### src/rtl/lcd_timing_gen.sv
// Pixel/line timing generator for a 480x272 LCD panel, with warm-up, run and
// end-of-frame shutdown sequencing. All outputs are registered and cycle-aligned.
module lcd_timing_gen #(
    parameter int H_SYNC         = 41,
    parameter int H_BACK         = 2,
    parameter int H_ACTIVE       = 480,
    parameter int H_FRONT        = 2,
    parameter int V_SYNC         = 10,
    parameter int V_BACK         = 2,
    parameter int V_ACTIVE       = 272,
    parameter int V_FRONT        = 2,
    parameter int POWERUP_FRAMES = 4
) (
    input  logic       clk9MHz,
    input  logic       resetn,
    input  logic       enable,
    output logic [9:0] vgaCount,
    output logic [8:0] lineCount,
    output logic       hsync_n,
    output logic       vsync_n,
    output logic       de,
    output logic       start,
    output logic       frameTick,
    output logic [1:0] fsm_state
);

    localparam int H_TOTAL = H_SYNC + H_BACK + H_ACTIVE + H_FRONT;
    localparam int V_TOTAL = V_SYNC + V_BACK + V_ACTIVE + V_FRONT;

    localparam logic [9:0] H_LAST   = 10'(H_TOTAL - 1);
    localparam logic [9:0] HS_END   = 10'(H_SYNC);
    localparam logic [9:0] HV_BEGIN = 10'(H_SYNC + H_BACK);
    localparam logic [9:0] HV_END   = 10'(H_SYNC + H_BACK + H_ACTIVE);
    localparam logic [8:0] V_LAST   = 9'(V_TOTAL - 1);
    localparam logic [8:0] VS_END   = 9'(V_SYNC);
    localparam logic [8:0] VV_BEGIN = 9'(V_SYNC + V_BACK);
    localparam logic [8:0] VV_END   = 9'(V_SYNC + V_BACK + V_ACTIVE);
    localparam logic [7:0] PU_FRAMES = 8'(POWERUP_FRAMES);

    typedef enum logic [1:0] {IDLE = 2'd0, WARMUP = 2'd1, RUN = 2'd2, DRAIN = 2'd3} state_t;

    state_t     state, state_nxt;
    logic [7:0] frames, frames_nxt, frames_inc;
    logic [9:0] h_nxt;
    logic [8:0] v_nxt;
    logic       run_nxt, vis_nxt;

    assign fsm_state = state;

    // Everything registered below is derived from the next-cycle counter and
    // state values, so the decodes line up with the counters they describe.
    always_comb begin
        state_nxt  = state;
        frames_nxt = frames;
        frames_inc = (frames == 8'hFF) ? frames : frames + 8'd1;
        h_nxt      = (vgaCount == H_LAST) ? 10'd0 : vgaCount + 10'd1;
        v_nxt      = lineCount;
        if (vgaCount == H_LAST) begin
            v_nxt = (lineCount == V_LAST) ? 9'd0 : lineCount + 9'd1;
        end

        case (state)
            IDLE: begin
                if (enable) state_nxt = WARMUP;
            end
            WARMUP: begin
                if (!enable) begin
                    state_nxt = IDLE;
                end else if (frameTick) begin
                    frames_nxt = frames_inc;
                    if (frames_inc >= PU_FRAMES) state_nxt = RUN;
                end
            end
            RUN: begin
                if (!enable) state_nxt = DRAIN;
            end
            DRAIN: begin
                // Shutdown completes on the frame boundary even if enable returns then.
                if (frameTick) state_nxt = IDLE;
                else if (enable) state_nxt = RUN;
            end
            default: state_nxt = IDLE;
        endcase

        // IDLE (held or entered) parks counters at the origin and forgets warm-up progress.
        if (state == IDLE || state_nxt == IDLE) begin
            h_nxt      = 10'd0;
            v_nxt      = 9'd0;
            frames_nxt = 8'd0;
        end

        run_nxt = (state_nxt == RUN) || (state_nxt == DRAIN);
        vis_nxt = (h_nxt >= HV_BEGIN) && (h_nxt < HV_END) &&
                  (v_nxt >= VV_BEGIN) && (v_nxt < VV_END);
    end

    always_ff @(posedge clk9MHz or negedge resetn) begin
        if (!resetn) begin
            state     <= IDLE;
            frames    <= 8'd0;
            vgaCount  <= 10'd0;
            lineCount <= 9'd0;
            hsync_n   <= 1'b1;
            vsync_n   <= 1'b1;
            de        <= 1'b0;
            start     <= 1'b0;
            frameTick <= 1'b0;
        end else begin
            state     <= state_nxt;
            frames    <= frames_nxt;
            vgaCount  <= h_nxt;
            lineCount <= v_nxt;
            hsync_n   <= (state_nxt == IDLE) || (h_nxt >= HS_END);
            vsync_n   <= (state_nxt == IDLE) || (v_nxt >= VS_END);
            start     <= run_nxt;
            de        <= run_nxt && vis_nxt;
            frameTick <= (state_nxt != IDLE) && (h_nxt == H_LAST) && (v_nxt == V_LAST);
        end
    end

endmodule
### config.mk
export PLATFORM = asap7
export DESIGN_NAME = lcd_timing_gen
export DESIGN_NICKNAME = d
export VERILOG_FILES = /design/src/rtl/lcd_timing_gen.sv
export SDC_FILE = /design/constraint.sdc
export NUM_CORES = 1
export LEC_CHECK = 0
export BUFFER_PORTS_ARGS = -buffer_cell BUFx2_ASAP7_75t_R
export CAP_MARGIN = 20
export CORE_MARGIN = 1.5
export CORE_UTILIZATION = 40
export CORNER = WC
export DETAILED_ROUTE_END_ITERATION = 7
export HOLD_SLACK_MARGIN = 5.0
export SYNTH_ARGS = -nofsm -noshare
export SYNTH_HDL_FRONTEND = slang
export SYNTH_SLANG_ARGS = --single-unit
### constraint.sdc
# times in ps, capacitances in fF
create_clock -name clk9MHz -period 1030 [get_ports clk9MHz]
set_clock_uncertainty 20 [all_clocks]
set_input_delay 309 -clock clk9MHz [delete_from_list [all_inputs] [get_ports clk9MHz]]
set_output_delay 309 -clock clk9MHz [all_outputs]
set_load 10 [all_outputs]
; Word-level counts from Yosys, hierarchy flattened
; Cells that the tools add are included.
[word_totals]
output_inout_bits = 26
wordCells = 64
inputBits = 3
register_bits = 34
[op_classes]
n_reduce_logical = 17
order_cmp = 7
addsub = 3
n_mux = 18
eq_ne = 10
[ops]
columns = operator, count
row1 = 8-bit 2-to-1 mux, 5
row2 = 9-bit 2-to-1 mux, 3
row3 = 10-bit == test (second input constant), 2
row4 = 10-bit by 6-bit >= comparator with 1-bit output (second input constant), 2
row5 = 10-bit 2-to-1 mux, 2
row6 = 9-bit == test (second input constant), 2
row7 = 9-bit by 4-bit >= comparator with 1-bit output (second input constant), 2
row8 = 2-bit 2-to-1 mux, 7
row9 = 10-bit by 1-bit adder with 10-bit output (second input constant), 1
row10 = 10-bit < comparator (second input constant), 1
row11 = 9-bit by 1-bit adder with 9-bit output (second input constant), 1
row12 = 9-bit < comparator (second input constant), 1
row13 = 8-bit by 1-bit adder with 8-bit output (second input constant), 1
row14 = 2-bit == test (second input constant), 4
row15 = 8-bit == test (second input constant), 1
row16 = 8-bit by 3-bit >= comparator with 1-bit output (second input constant), 1
row17 = 2-bit case mux with 4 select lines, 1
row18 = 2-bit nonzero test, 4
row19 = 1-bit logical AND, 6
row20 = 2-bit zero test, 2
row21 = 1-bit logical OR, 4
row22 = 3-bit AND reduction, 1
row23 = 2-bit by 1-bit == test with 1-bit output (second input constant), 1

; Logic depth before layout (Yosys ltp)
; Gate-level depths: netlist of the first run.
[depth]
depth_word = 15
mapped_depth = 10
ltp_nobuf = 8

; Worst setup path after synthesis of the first run
; OpenSTA, ideal clock, no wires.
[synth_path]
kind = input to register
startpoint = in enable
endpoint = reg de
n_path_buf = 1
setup_time_ps = 36.0
arrival_ps = 615.9
slack_ps = 358.1
required_ps = 974.0
cell_stages = 9
cell_sequence = NAND2x1 > OA22x2 > BUFx6f > AOI21x1 > INVx1 > OR3x2 > INVx4 > AO211x2 > AND4x2
[synth_between]
elab_cells_between_ends = 21
classes_between = order compare (4) / eq/ne (2) / mux (8) / reduce/logical (7)
[synth_rtl]
columns = element, line_no
row1 = start: declaration, 16  ; input logic enable,
row2 = 2-bit 2-to-1 mux, 80  ; else if (enable) state_nxt = RUN;
row3 = 2-bit 2-to-1 mux, 79  ; if (frameTick) state_nxt = IDLE;
row4 = 2-bit case mux with 4 select lines *, 62  ; case (state)
row5 = 2-bit zero test *, 86  ; if (state == IDLE || state_nxt == IDLE) begin
row6 = 1-bit logical OR *, 86
row7 = 9-bit 2-to-1 mux *, 86
row8 = via v_nxt[8], 45  ; logic [8:0] v_nxt;
row9 = 9-bit by 4-bit >= comparator with 1-bit output, 94  ; (v_nxt >= VV_BEGIN) && (v_nxt < VV_END);
row10 = 1-bit logical AND, 93  ; vis_nxt = (h_nxt >= HV_BEGIN) && (h_nxt < HV_END) &&
row11 = 1-bit logical AND *, 94
row12 = 1-bit logical AND *, 116  ; de <= run_nxt && vis_nxt;
row13 = end signal: assignment, 116
row14 = end: declaration, 21  ; output logic de,
; The timed path passes the listed nets; every way through them passes the cells marked *.
; A chain may end at the register's enable or synchronous reset.

; Worst setup path after layout of the first run
[layout_path]
startpoint = in enable
endpoint = reg de
[layout_between]
elab_chain_cells = 11
elab_cells_between_ends = 21
classes_between = order compare (4) / eq/ne (2) / mux (8) / reduce/logical (7)
[layout_lines]
columns = element, line_no
row1 = 2-bit 2-to-1 mux, 80
row2 = 2-bit 2-to-1 mux, 79
row3 = 2-bit case mux with 4 select lines *, 62
row4 = 2-bit zero test *, 86
row5 = 1-bit logical OR *, 86
row6 = 10-bit 2-to-1 mux *, 86
row7 = via h_nxt[7], 44  ; logic [9:0] h_nxt;
row8 = 10-bit by 6-bit >= comparator with 1-bit output / 10-bit < comparator (equally long branches), 93
row9 = 1-bit logical AND * (2 in a row), 93
row10 = 1-bit logical AND *, 94
row11 = 1-bit logical AND *, 116
; Marked as above.

==> summary by stage, run 1 <==
Clocking
At the later pin of the worst-skew pair, clock insertion delay measures 76 ps. The quantity of gates resized following cts is 0. The number of buffers inserted for hold repair after clock tree synthesis is 0. The CTS buffer count is 5. The H-tree was split into 2 levels.

The maximum buffer depth of the clock tree is 2. Post-CTS timing repair inserted 0 buffers for setup. Clock-pin slew was measured on the worst setup and hold paths at 47 ps. The number of sinks driven by the clock tree is 33.

Clock tree synthesis selected as its root buffer the cell BUFx2_ASAP7_75t_R. TritonCTS built the clock tree.

Final layout
From synthesis to final layout, the design area changed by 12.6%. The fraction of the core area covered by cells at the end of the flow is a little under half. The final-stage net count is between 200 and 300. The fraction of layout cells with a size suffix above 1 is 30.3%.

The number of diodes added for antenna fixing is 0. Summing all multi-input logic gate instances after layout gives 15.1 sq um. The layout has 428 filler cells. The area of all sequential standard cells is 12.5 sq um.

Setup path
Counting cells, the worst reg-to-reg path comes to 7. The classification of the worst setup path is in -> reg. The largest driver fanout on the critical path is 20. The setup check on the worst reg-to-reg path leaves a slack of 401 ps. The required time reported for the critical path endpoint is roughly 1100 ps. The worst reg2reg path endpoint is frameTick$_DFF_PN0_. The worst path arrival time is 691 ps. The origin of the critical flop-to-flop path is vgaCount[0]$_DFF_PN0_. The nature of the critical path startpoint is an input pin. STA classifies the critical path endpoint as a flop.

Synthesis
In this run, synthesis produced a sequential element count of 33. The average cell area after synthesis is ~0.14 sq um. The number of unique standard cell types used by synthesis is 43.

Summed over all instances, the cell type with the most area after synthesis is DFFASRHQNx1_ASAP7_75t_R. Summed over its instances, the top area cell type makes up roughly 40% of the synthesized netlist area. For this run, the number of Yosys warnings is 1. In the post-synthesis netlist, the biggest area contributors are DFFASRHQNx1_ASAP7_75t_R, AND3x1_ASAP7_75t_R, INVx1_ASAP7_75t_R, OR3x1_ASAP7_75t_R, OAI21x1_ASAP7_75t_R.

The share of flip-flops with an asynchronous set or reset after synthesis is 100%. The cell area after technology mapping is ~31 sq um. Summing the sequential cell areas from Yosys gives 40.0% of the chip area. After technology mapping, the gate count stands at about 220.

By instance count, the leading cell after synthesis is DFFASRHQNx1_ASAP7_75t_R. The most used flip-flop cell after synthesis is DFFASRHQNx1_ASAP7_75t_R. The commonest cells after synthesis are DFFASRHQNx1_ASAP7_75t_R, INVx1_ASAP7_75t_R, AND3x1_ASAP7_75t_R.

Pwr
The leakage power is 419 nW. VDD sags by at most 0.000304 V. The power per cell area is roughly 1100 nW/um^2. The overall power of the completed layout is 0.0400 mW.

Routing
The via total after detailed routing is 2115. After detailed routing, the total wire length is 566 microns. In the detailed route, the total length drawn on M4 is 46 microns. The M3 routed wirelength is 261 microns. The detailed-router iteration count before antenna repair is 2. For this run, design rule violations remaining after detail routing come to 0. The number of vias per cell is 6.31. The detail-routed net length per standard cell is 1.69 microns. The total routed wire length on the M2 layer is 243 microns. The top layer used by detailed routing is M5. The violation count after the first detailed-routing iteration is 70. The number of nets with antenna violations after detailed routing is 0.

Floorplan
The die extent in x is between 10 and 15 microns. The initial utilization of the core area, before any placement, comes to 41.1%. The number of placement rows is 32. The y dimension of the die is 11.8 microns. The core box area is 76.0 sq um.

The die covers about 140 sq um. The number of top-level pins is 29.

STA
In the finished design, the share of the clock period the worst path needs comes to 64.5%. The count of final max-slew check failures is 0. The aggregate negative setup slack is 0 ps. The slew at the pin closest to its max-slew limit is between 200 and 250 ps.

Headroom to the max-slew limit came out at between 20 and 30%. Setup repair after global routing left no endpoint under its margin. Setup violations remaining at the end of the flow were counted as 0.

The minimum period implied by the final worst setup slack is 664 ps. The final hold violation count is 0. The upper clock frequency limit is 1510 MHz.

The tightest hold path in the finished design has a slack of 76.8 ps.

Min path
The number of stages on the worst hold path is 1. The path with the worst hold slack has its endpoint at frames[7]$_DFFE_PN0P_. The type of the tightest min-delay check is reg -> reg.

The startpoint identified for the worst hold timing path is frames[7]$_DFFE_PN0P_.

GRT
The via count of the first global-routing pass is 1955. The leftover overflow at the end of global routing is 0. The total global routing track utilization is 5.18%. The largest net degree at the start of global routing is 34. The wire length of the first global-routing pass is 933 microns.

Flow run
Across the run, the number of max-cap violations was 0.

Run status
The flow ran to the end, and the final reports show no timing, DRC or antenna violations.

Place
The final RePlAce weighted congestion is 0.511. The number of port buffers is 28. The HPWL reported at the end of detailed placement is approximately 430 microns.
area by class of cell:
cell class | instances | share of cell area (%)
multi-input combinational | 137 | 43.0
sequential | 33 | 35.6
timing repair buffer | 28 | 5.80
tap | 64 | 5.30
inverter | 33 | 4.48
tie | 33 | 4.10
clock buffer | 7 | 1.74
where the power goes:
part | total, mW | internal [mW] | switching, mW
combinational | 0.00210 | 0.000213 | 0.00155
clock | 0.0169 | 0.00716 | 0.00968
sequential | 0.0210 | 0.0208 | 0.0000982
total | 0.0400 | 0.0282 | 0.0113
logic make-up (layout without fill, tap and decap cells):
group	Yosys count	in the layout	share of synthesized area [%]
AO/OA/AOI/OAI	34	34	12.6
XOR/XNOR	10	10	5.27
buffers and inverters	52	68	11.4
flip-flops	33	33	40.0
other	1	33	0.140
AND/OR/NAND/NOR	93	93	30.5
layout by cell type, fill, tap and decap left out, drive strengths merged:
cell type	Yosys	routed
NOR3	1	1
NAND2	13	13
OA211	7	7
XNOR2	9	9
AND4	7	7
OAI21	9	9
NOR2	9	9
BUF	19	35
AND3	17	17
NAND3	3	3
AO211	1	1
OR5	5	5
TIEHI	1	33
OR4	5	5
AND2	9	9
OA22	1	1
AND5	4	4
XOR2	1	1
OAI22	2	2
OA21	1	1
INV	33	33
OR2	5	5
DFFASRHQN	33	33
OR3	15	15
AOI21	4	4
AO32	2	2
AO21	7	7
state kept, by name (all words and copies together) (netlist names):
name,cells
frameTick,1
frames,8
hsync_n,1
vgaCount,10
lineCount,9
start,1
de,1
vsync_n,1
fsm_state,1
worst max path at each step:
stage	from	cells after the start	endpoint	slack [ps]
after floorplan	enable	9	de$_DFF_PN0_	358
after global placement	enable	9	de$_DFF_PN0_	287
after detailed placement	enable	7	de$_DFF_PN0_	286
after CTS	lineCount[2]$_DFF_PN0_	2	lineCount[2]	367
after global routing	lineCount[2]$_DFF_PN0_	2	lineCount[2]	355
final	enable	7	de$_DFF_PN0_	366
per-stage QoR:
step	cell area, sq um	std cells	worst slack, ps
floorplan	32.6	255	358
global placement	34.6	328	287
detailed placement	34.6	328	286
CTS	35.2	335	367
global route	35.2	335	355
finish	35.2	335	366
per-layer routing:
metal  vias up  global-route usage, %
M1         808                      -
M2        1199                   12.5
M3          87                   9.57
M4          21                   2.08
M5           0                   1.34
M6           0                      0
M7           -                      0
critical path, cell delays in order:
cell                 delay, ps
BUFx2_ASAP7_75t_R           29
NAND2x1_ASAP7_75t_R         25
OAI22x1_ASAP7_75t_R        112
AND3x2_ASAP7_75t_R          84
OR4x1_ASAP7_75t_R           35
OA211x2_ASAP7_75t_R         44
AND4x2_ASAP7_75t_R          51
Power figures use the tool's default switching activity.
==> run 2: changes to the inputs <==
ABC_AREA = 1   (was default)
clock period = 675 ps   (was 1030 ps; I/O delays follow)
==> summary by stage, run 2 <==
Floorplan
The number of placement rows is 35. Measured along the x axis, the die boundary spans 12.6 microns. The y dimension of the die is between 10 and 15 microns. The number of top-level pins is 29. The region available for standard cell placement spans 90.3 sq um. The die covers 158 sq um. Once the floorplan was initialized, standard cells occupied 40.6% of the core.

Clocking
The number of sinks driven by the clock tree is 33. Counting the buffers created by CTS gives 5. TritonCTS built the clock tree. In this run, post-CTS hold repair placed 0 buffers. Clock latency on the worst-skew pair, taken at its later pin, is 79 ps. The root buffer selected by CTS is BUFx2_ASAP7_75t_R. The post-CTS clock slew at the launch and capture registers of the worst setup and hold paths is 55 ps. The H-tree depth reported by CTS is 2.

Counting along the longest clock path gives a buffer depth of 2.

Synthesis
In this run the mean area of a mapped cell was 0.124 sq um. For this run, the leading register cell type out of synthesis is DFFASRHQNx1_ASAP7_75t_R. Synthesis inferred 33 register bits. The share of flip-flops with an asynchronous set or reset after synthesis is 100%. The biggest area contributor in the post-synthesis netlist is DFFASRHQNx1_ASAP7_75t_R. By count the netlist is led by INVx1_ASAP7_75t_R, DFFASRHQNx1_ASAP7_75t_R, NOR2x1_ASAP7_75t_R. The warning count from the yosys run is 1.

After technology mapping, the gate count stands at 296. The cell area after technology mapping is 36.7 sq um. Sequential cells were found to cover 34.1% of the synthesized design area. The number of unique standard cell types used by synthesis is 27. The most repeated cell in the gate-level netlist after synthesis is INVx1_ASAP7_75t_R. The area fraction of the dominant cell type after synthesis is 34.1%. Ranked by total cell area, the synthesized netlist is headed by DFFASRHQNx1_ASAP7_75t_R, NOR2x1_ASAP7_75t_R, INVx1_ASAP7_75t_R, XOR2x2_ASAP7_75t_R, NAND2x1_ASAP7_75t_R.

Routing
The violation count after the first detailed-routing iteration is 30. The detail-routed net length per standard cell is 1.58 microns. The pre-antenna-repair detailed-routing pass consisted of 2 iterations.

The total M4 wirelength after detailed routing is 52 microns. In the routed design, unresolved DRC markers number 0. In this run the remaining antenna-violating nets after routing total 0. The overall routed net length is 707 microns. For this block, wires on M2 add up to 284 microns. The via total after detailed routing is 2544. The number of vias per cell is about 5.7. The M3 routed wirelength is 351 microns.

GRT
Entering global routing, the biggest net connects 34 pins. Global routing used 5.41% of the available tracks across all layers. The leftover overflow at the end of global routing is 0. The via count of the first global-routing pass is 2440. The first global-routing pass estimated 1.14 mm of wire.

Run status
The run finished with clean final reports.

Final layout
The register with the most flip-flops is vgaCount. The flip-flop count of the largest register after layout is 10. The final-stage net count is 379. The library cell used most frequently in the layout, excluding fill and tap cells, is INVx1_ASAP7_75t_R. The repair_antennas step left the layout with diodes totalling 0. The largest registers in the layout are vgaCount x10, lineCount x9, frames x8. The area of combinational cells with multiple inputs is 20.6 sq um. In the layout the commonest cells are INVx1_ASAP7_75t_R, BUFx2_ASAP7_75t_R, DFFASRHQNx1_ASAP7_75t_R, TIEHIx1_ASAP7_75t_R, NOR2x1_ASAP7_75t_R. The layout overhead on the synthesized area is 21.0%. The area of all sequential standard cells is roughly 13 sq um. At the end of the flow the core is filled with cells to 49.1%. Of the cells placed in the final design, the portion with a size suffix greater than 1 is 30.5%. The number of filler cells placed in the layout is 527.

Setup path
The cell family with the largest share of critical-path delay is buffers and inverters. The worst path arrival time is roughly 680 ps. STA classifies the critical path startpoint as a flop.

The largest driver fanout on the critical path is 5. STA puts the critical path data required time at 707 ps. On the critical path, the stage with the largest delay is an instance of DFFASRHQNx1_ASAP7_75t_R. The largest single stage delay on the critical path is 126 ps. The most used cell along the critical path is OAI21x1_ASAP7_75t_R. The critical path goes through BUFx2 -> OAI21x1 -> INVx1 -> OAI21x1 -> NOR2x1 -> NAND2x2 -> NOR2x2 -> NAND2x1 -> AOI21x1 -> INVx3 -> OAI21x1 -> BUFx6f -> BUFx6f -> NOR2x2 -> OAI21x1 -> NAND2x1 -> OAI21x1 -> NOR2x2. The critical path contains buffers and inverters numbering 5 combined. The endpoint kind of the worst setup timing path is a flop. The classification of the worst setup path is reg -> reg.

Flow run
The max-capacitance violation count is 0.

Pwr
The worst ir drop on vdd is 0.000733 V. The leakage power is 518 nW. For this design the ratio of total power to cell area is 1790 nW/um^2.

Place
The final RePlAce weighted congestion is between 0.5 and 0.6. The HPWL reported at the end of detailed placement is 567 microns. The number of port buffers is 28. Before CTS, the worst setup slack after placement is 9.04 ps.

STA
The upper clock frequency limit is 1540 MHz. The final hold violation count is 0. The count of final max-slew check failures is 0. Setup total negative slack on the finished layout was measured at 0 ps. The relative max-transition margin is 27.6%.

Setup violations remaining at the end of the flow were counted as 0. Once routing completed, OpenROAD measured the worst setup slack at about 26 ps. The final worst-path cycle share is 96.1%. Counting I/O delays and the setup requirement, the final critical path takes ~650 ps.

At the pin with the least slew margin, the transition time is 232 ps.

Min path
The type of the tightest min-delay check is reg -> reg.
## run 2: power by group
| group | switching [mW] | leakage [nW] | internal (mW) | total [mW] |
|---|---|---|---|---|
| sequential | 0.000644 | 61.5 | 0.0269 | 0.0276 |
| combinational | 0.0133 | 442 | 0.00549 | 0.0193 |
| clock | 0.0162 | 14.6 | 0.0162 | 0.0324 |
## run 2: through the flow
stage | instance area (sq um) | total power, mW | hold WS [ps] | std cells
after floorplan | 38.2 | 0.0421 | 84.1 | 328
after global placement | 42.1 | 0.0461 | 89.8 | 425
after detailed placement | 42.1 | 0.0462 | 93.0 | 425
after CTS | 43.1 | 0.0784 | 91.5 | 435
after global routing | 44.3 | 0.0827 | 98.3 | 447
final | 44.3 | 0.0793 | 93.3 | 447
## run 2: worst paths after layout
| path | startpoint | cells after the start | slack, ps | to |
|---|---|---|---|---|
| setup / recovery | frames[0]$_DFFE_PN0P_ | 18 | 26 | de$_DFF_PN0_ |
| hold / removal | frames[7]$_DFFE_PN0P_ | 2 | 93 | frames[6]$_DFFE_PN0P_ |
| setup reg to reg | frames[0]$_DFFE_PN0P_ | 18 | 26 | de$_DFF_PN0_ |
| hold reg to reg | frames[7]$_DFFE_PN0P_ | 2 | 93 | frames[6]$_DFFE_PN0P_ |
| max in group asynchronous | resetn | 1 | 389 | hsync_n$_DFF_PN1_ |
| min in group asynchronous | resetn | 1 | 139 | frames[1]$_DFFE_PN0P_ |
## run 2: repair_timing
item,in CTS,in global routing
cloned,0,1
setup endpoints to repair,2,3
gates resized for setup,0,5
setup buffers,2,11
pin swaps,0,5
## run 2: area by class of cell
cell class | count | area share (%)
inverters | 63 | 6.41
repair buffers | 51 | 9.01
clock buffers | 7 | 1.74
well taps | 70 | 4.60
flip-flops and latches | 33 | 28.2
clock inverters | 1 | 0.197
tie cells | 33 | 3.26
multi-input cells | 189 | 46.6
## run 2: logic make-up (layout without fill, tap and decap cells)
group / after synthesis / count (layout) / share of synthesized area (%)
DFF: 33 / 33 / 34.1
other: 1 / 33 / 0.119
xor gates and xnor gates: 13 / 13 / 5.69
and+or+nand+nor: 124 / 124 / 34.6
AOI/OAI and AO/OA: 52 / 52 / 15.2
buffers and inverters: 73 / 122 / 10.3
## run 2: worst reg2reg max path: stages (launching register included)
cell and delay, ps:
DFFASRHQNx1_ASAP7_75t_R 126, BUFx2_ASAP7_75t_R 49, OAI21x1_ASAP7_75t_R 30, INVx1_ASAP7_75t_R 21, OAI21x1_ASAP7_75t_R 22, NOR2x1_ASAP7_75t_R 25
NAND2x2_ASAP7_75t_R 26, NOR2x2_ASAP7_75t_R 19, NAND2x1_ASAP7_75t_R 22, AOI21x1_ASAP7_75t_R 28, INVx3_ASAP7_75t_R 20, OAI21x1_ASAP7_75t_R 27
BUFx6f_ASAP7_75t_R 43, BUFx6f_ASAP7_75t_R 30, NOR2x2_ASAP7_75t_R 23, OAI21x1_ASAP7_75t_R 22, NAND2x1_ASAP7_75t_R 28, OAI21x1_ASAP7_75t_R 24
NOR2x2_ASAP7_75t_R 17
## run 2: metal layers
metal,track usage (%),up-vias,part of all wire [%]
M7,0,-,0
M6,0,0,0
M5,1.39,0,2.7
M4,1.60,24,7.4
M3,11.1,108,50
M2,12.1,1361,40
M1,-,1051,-
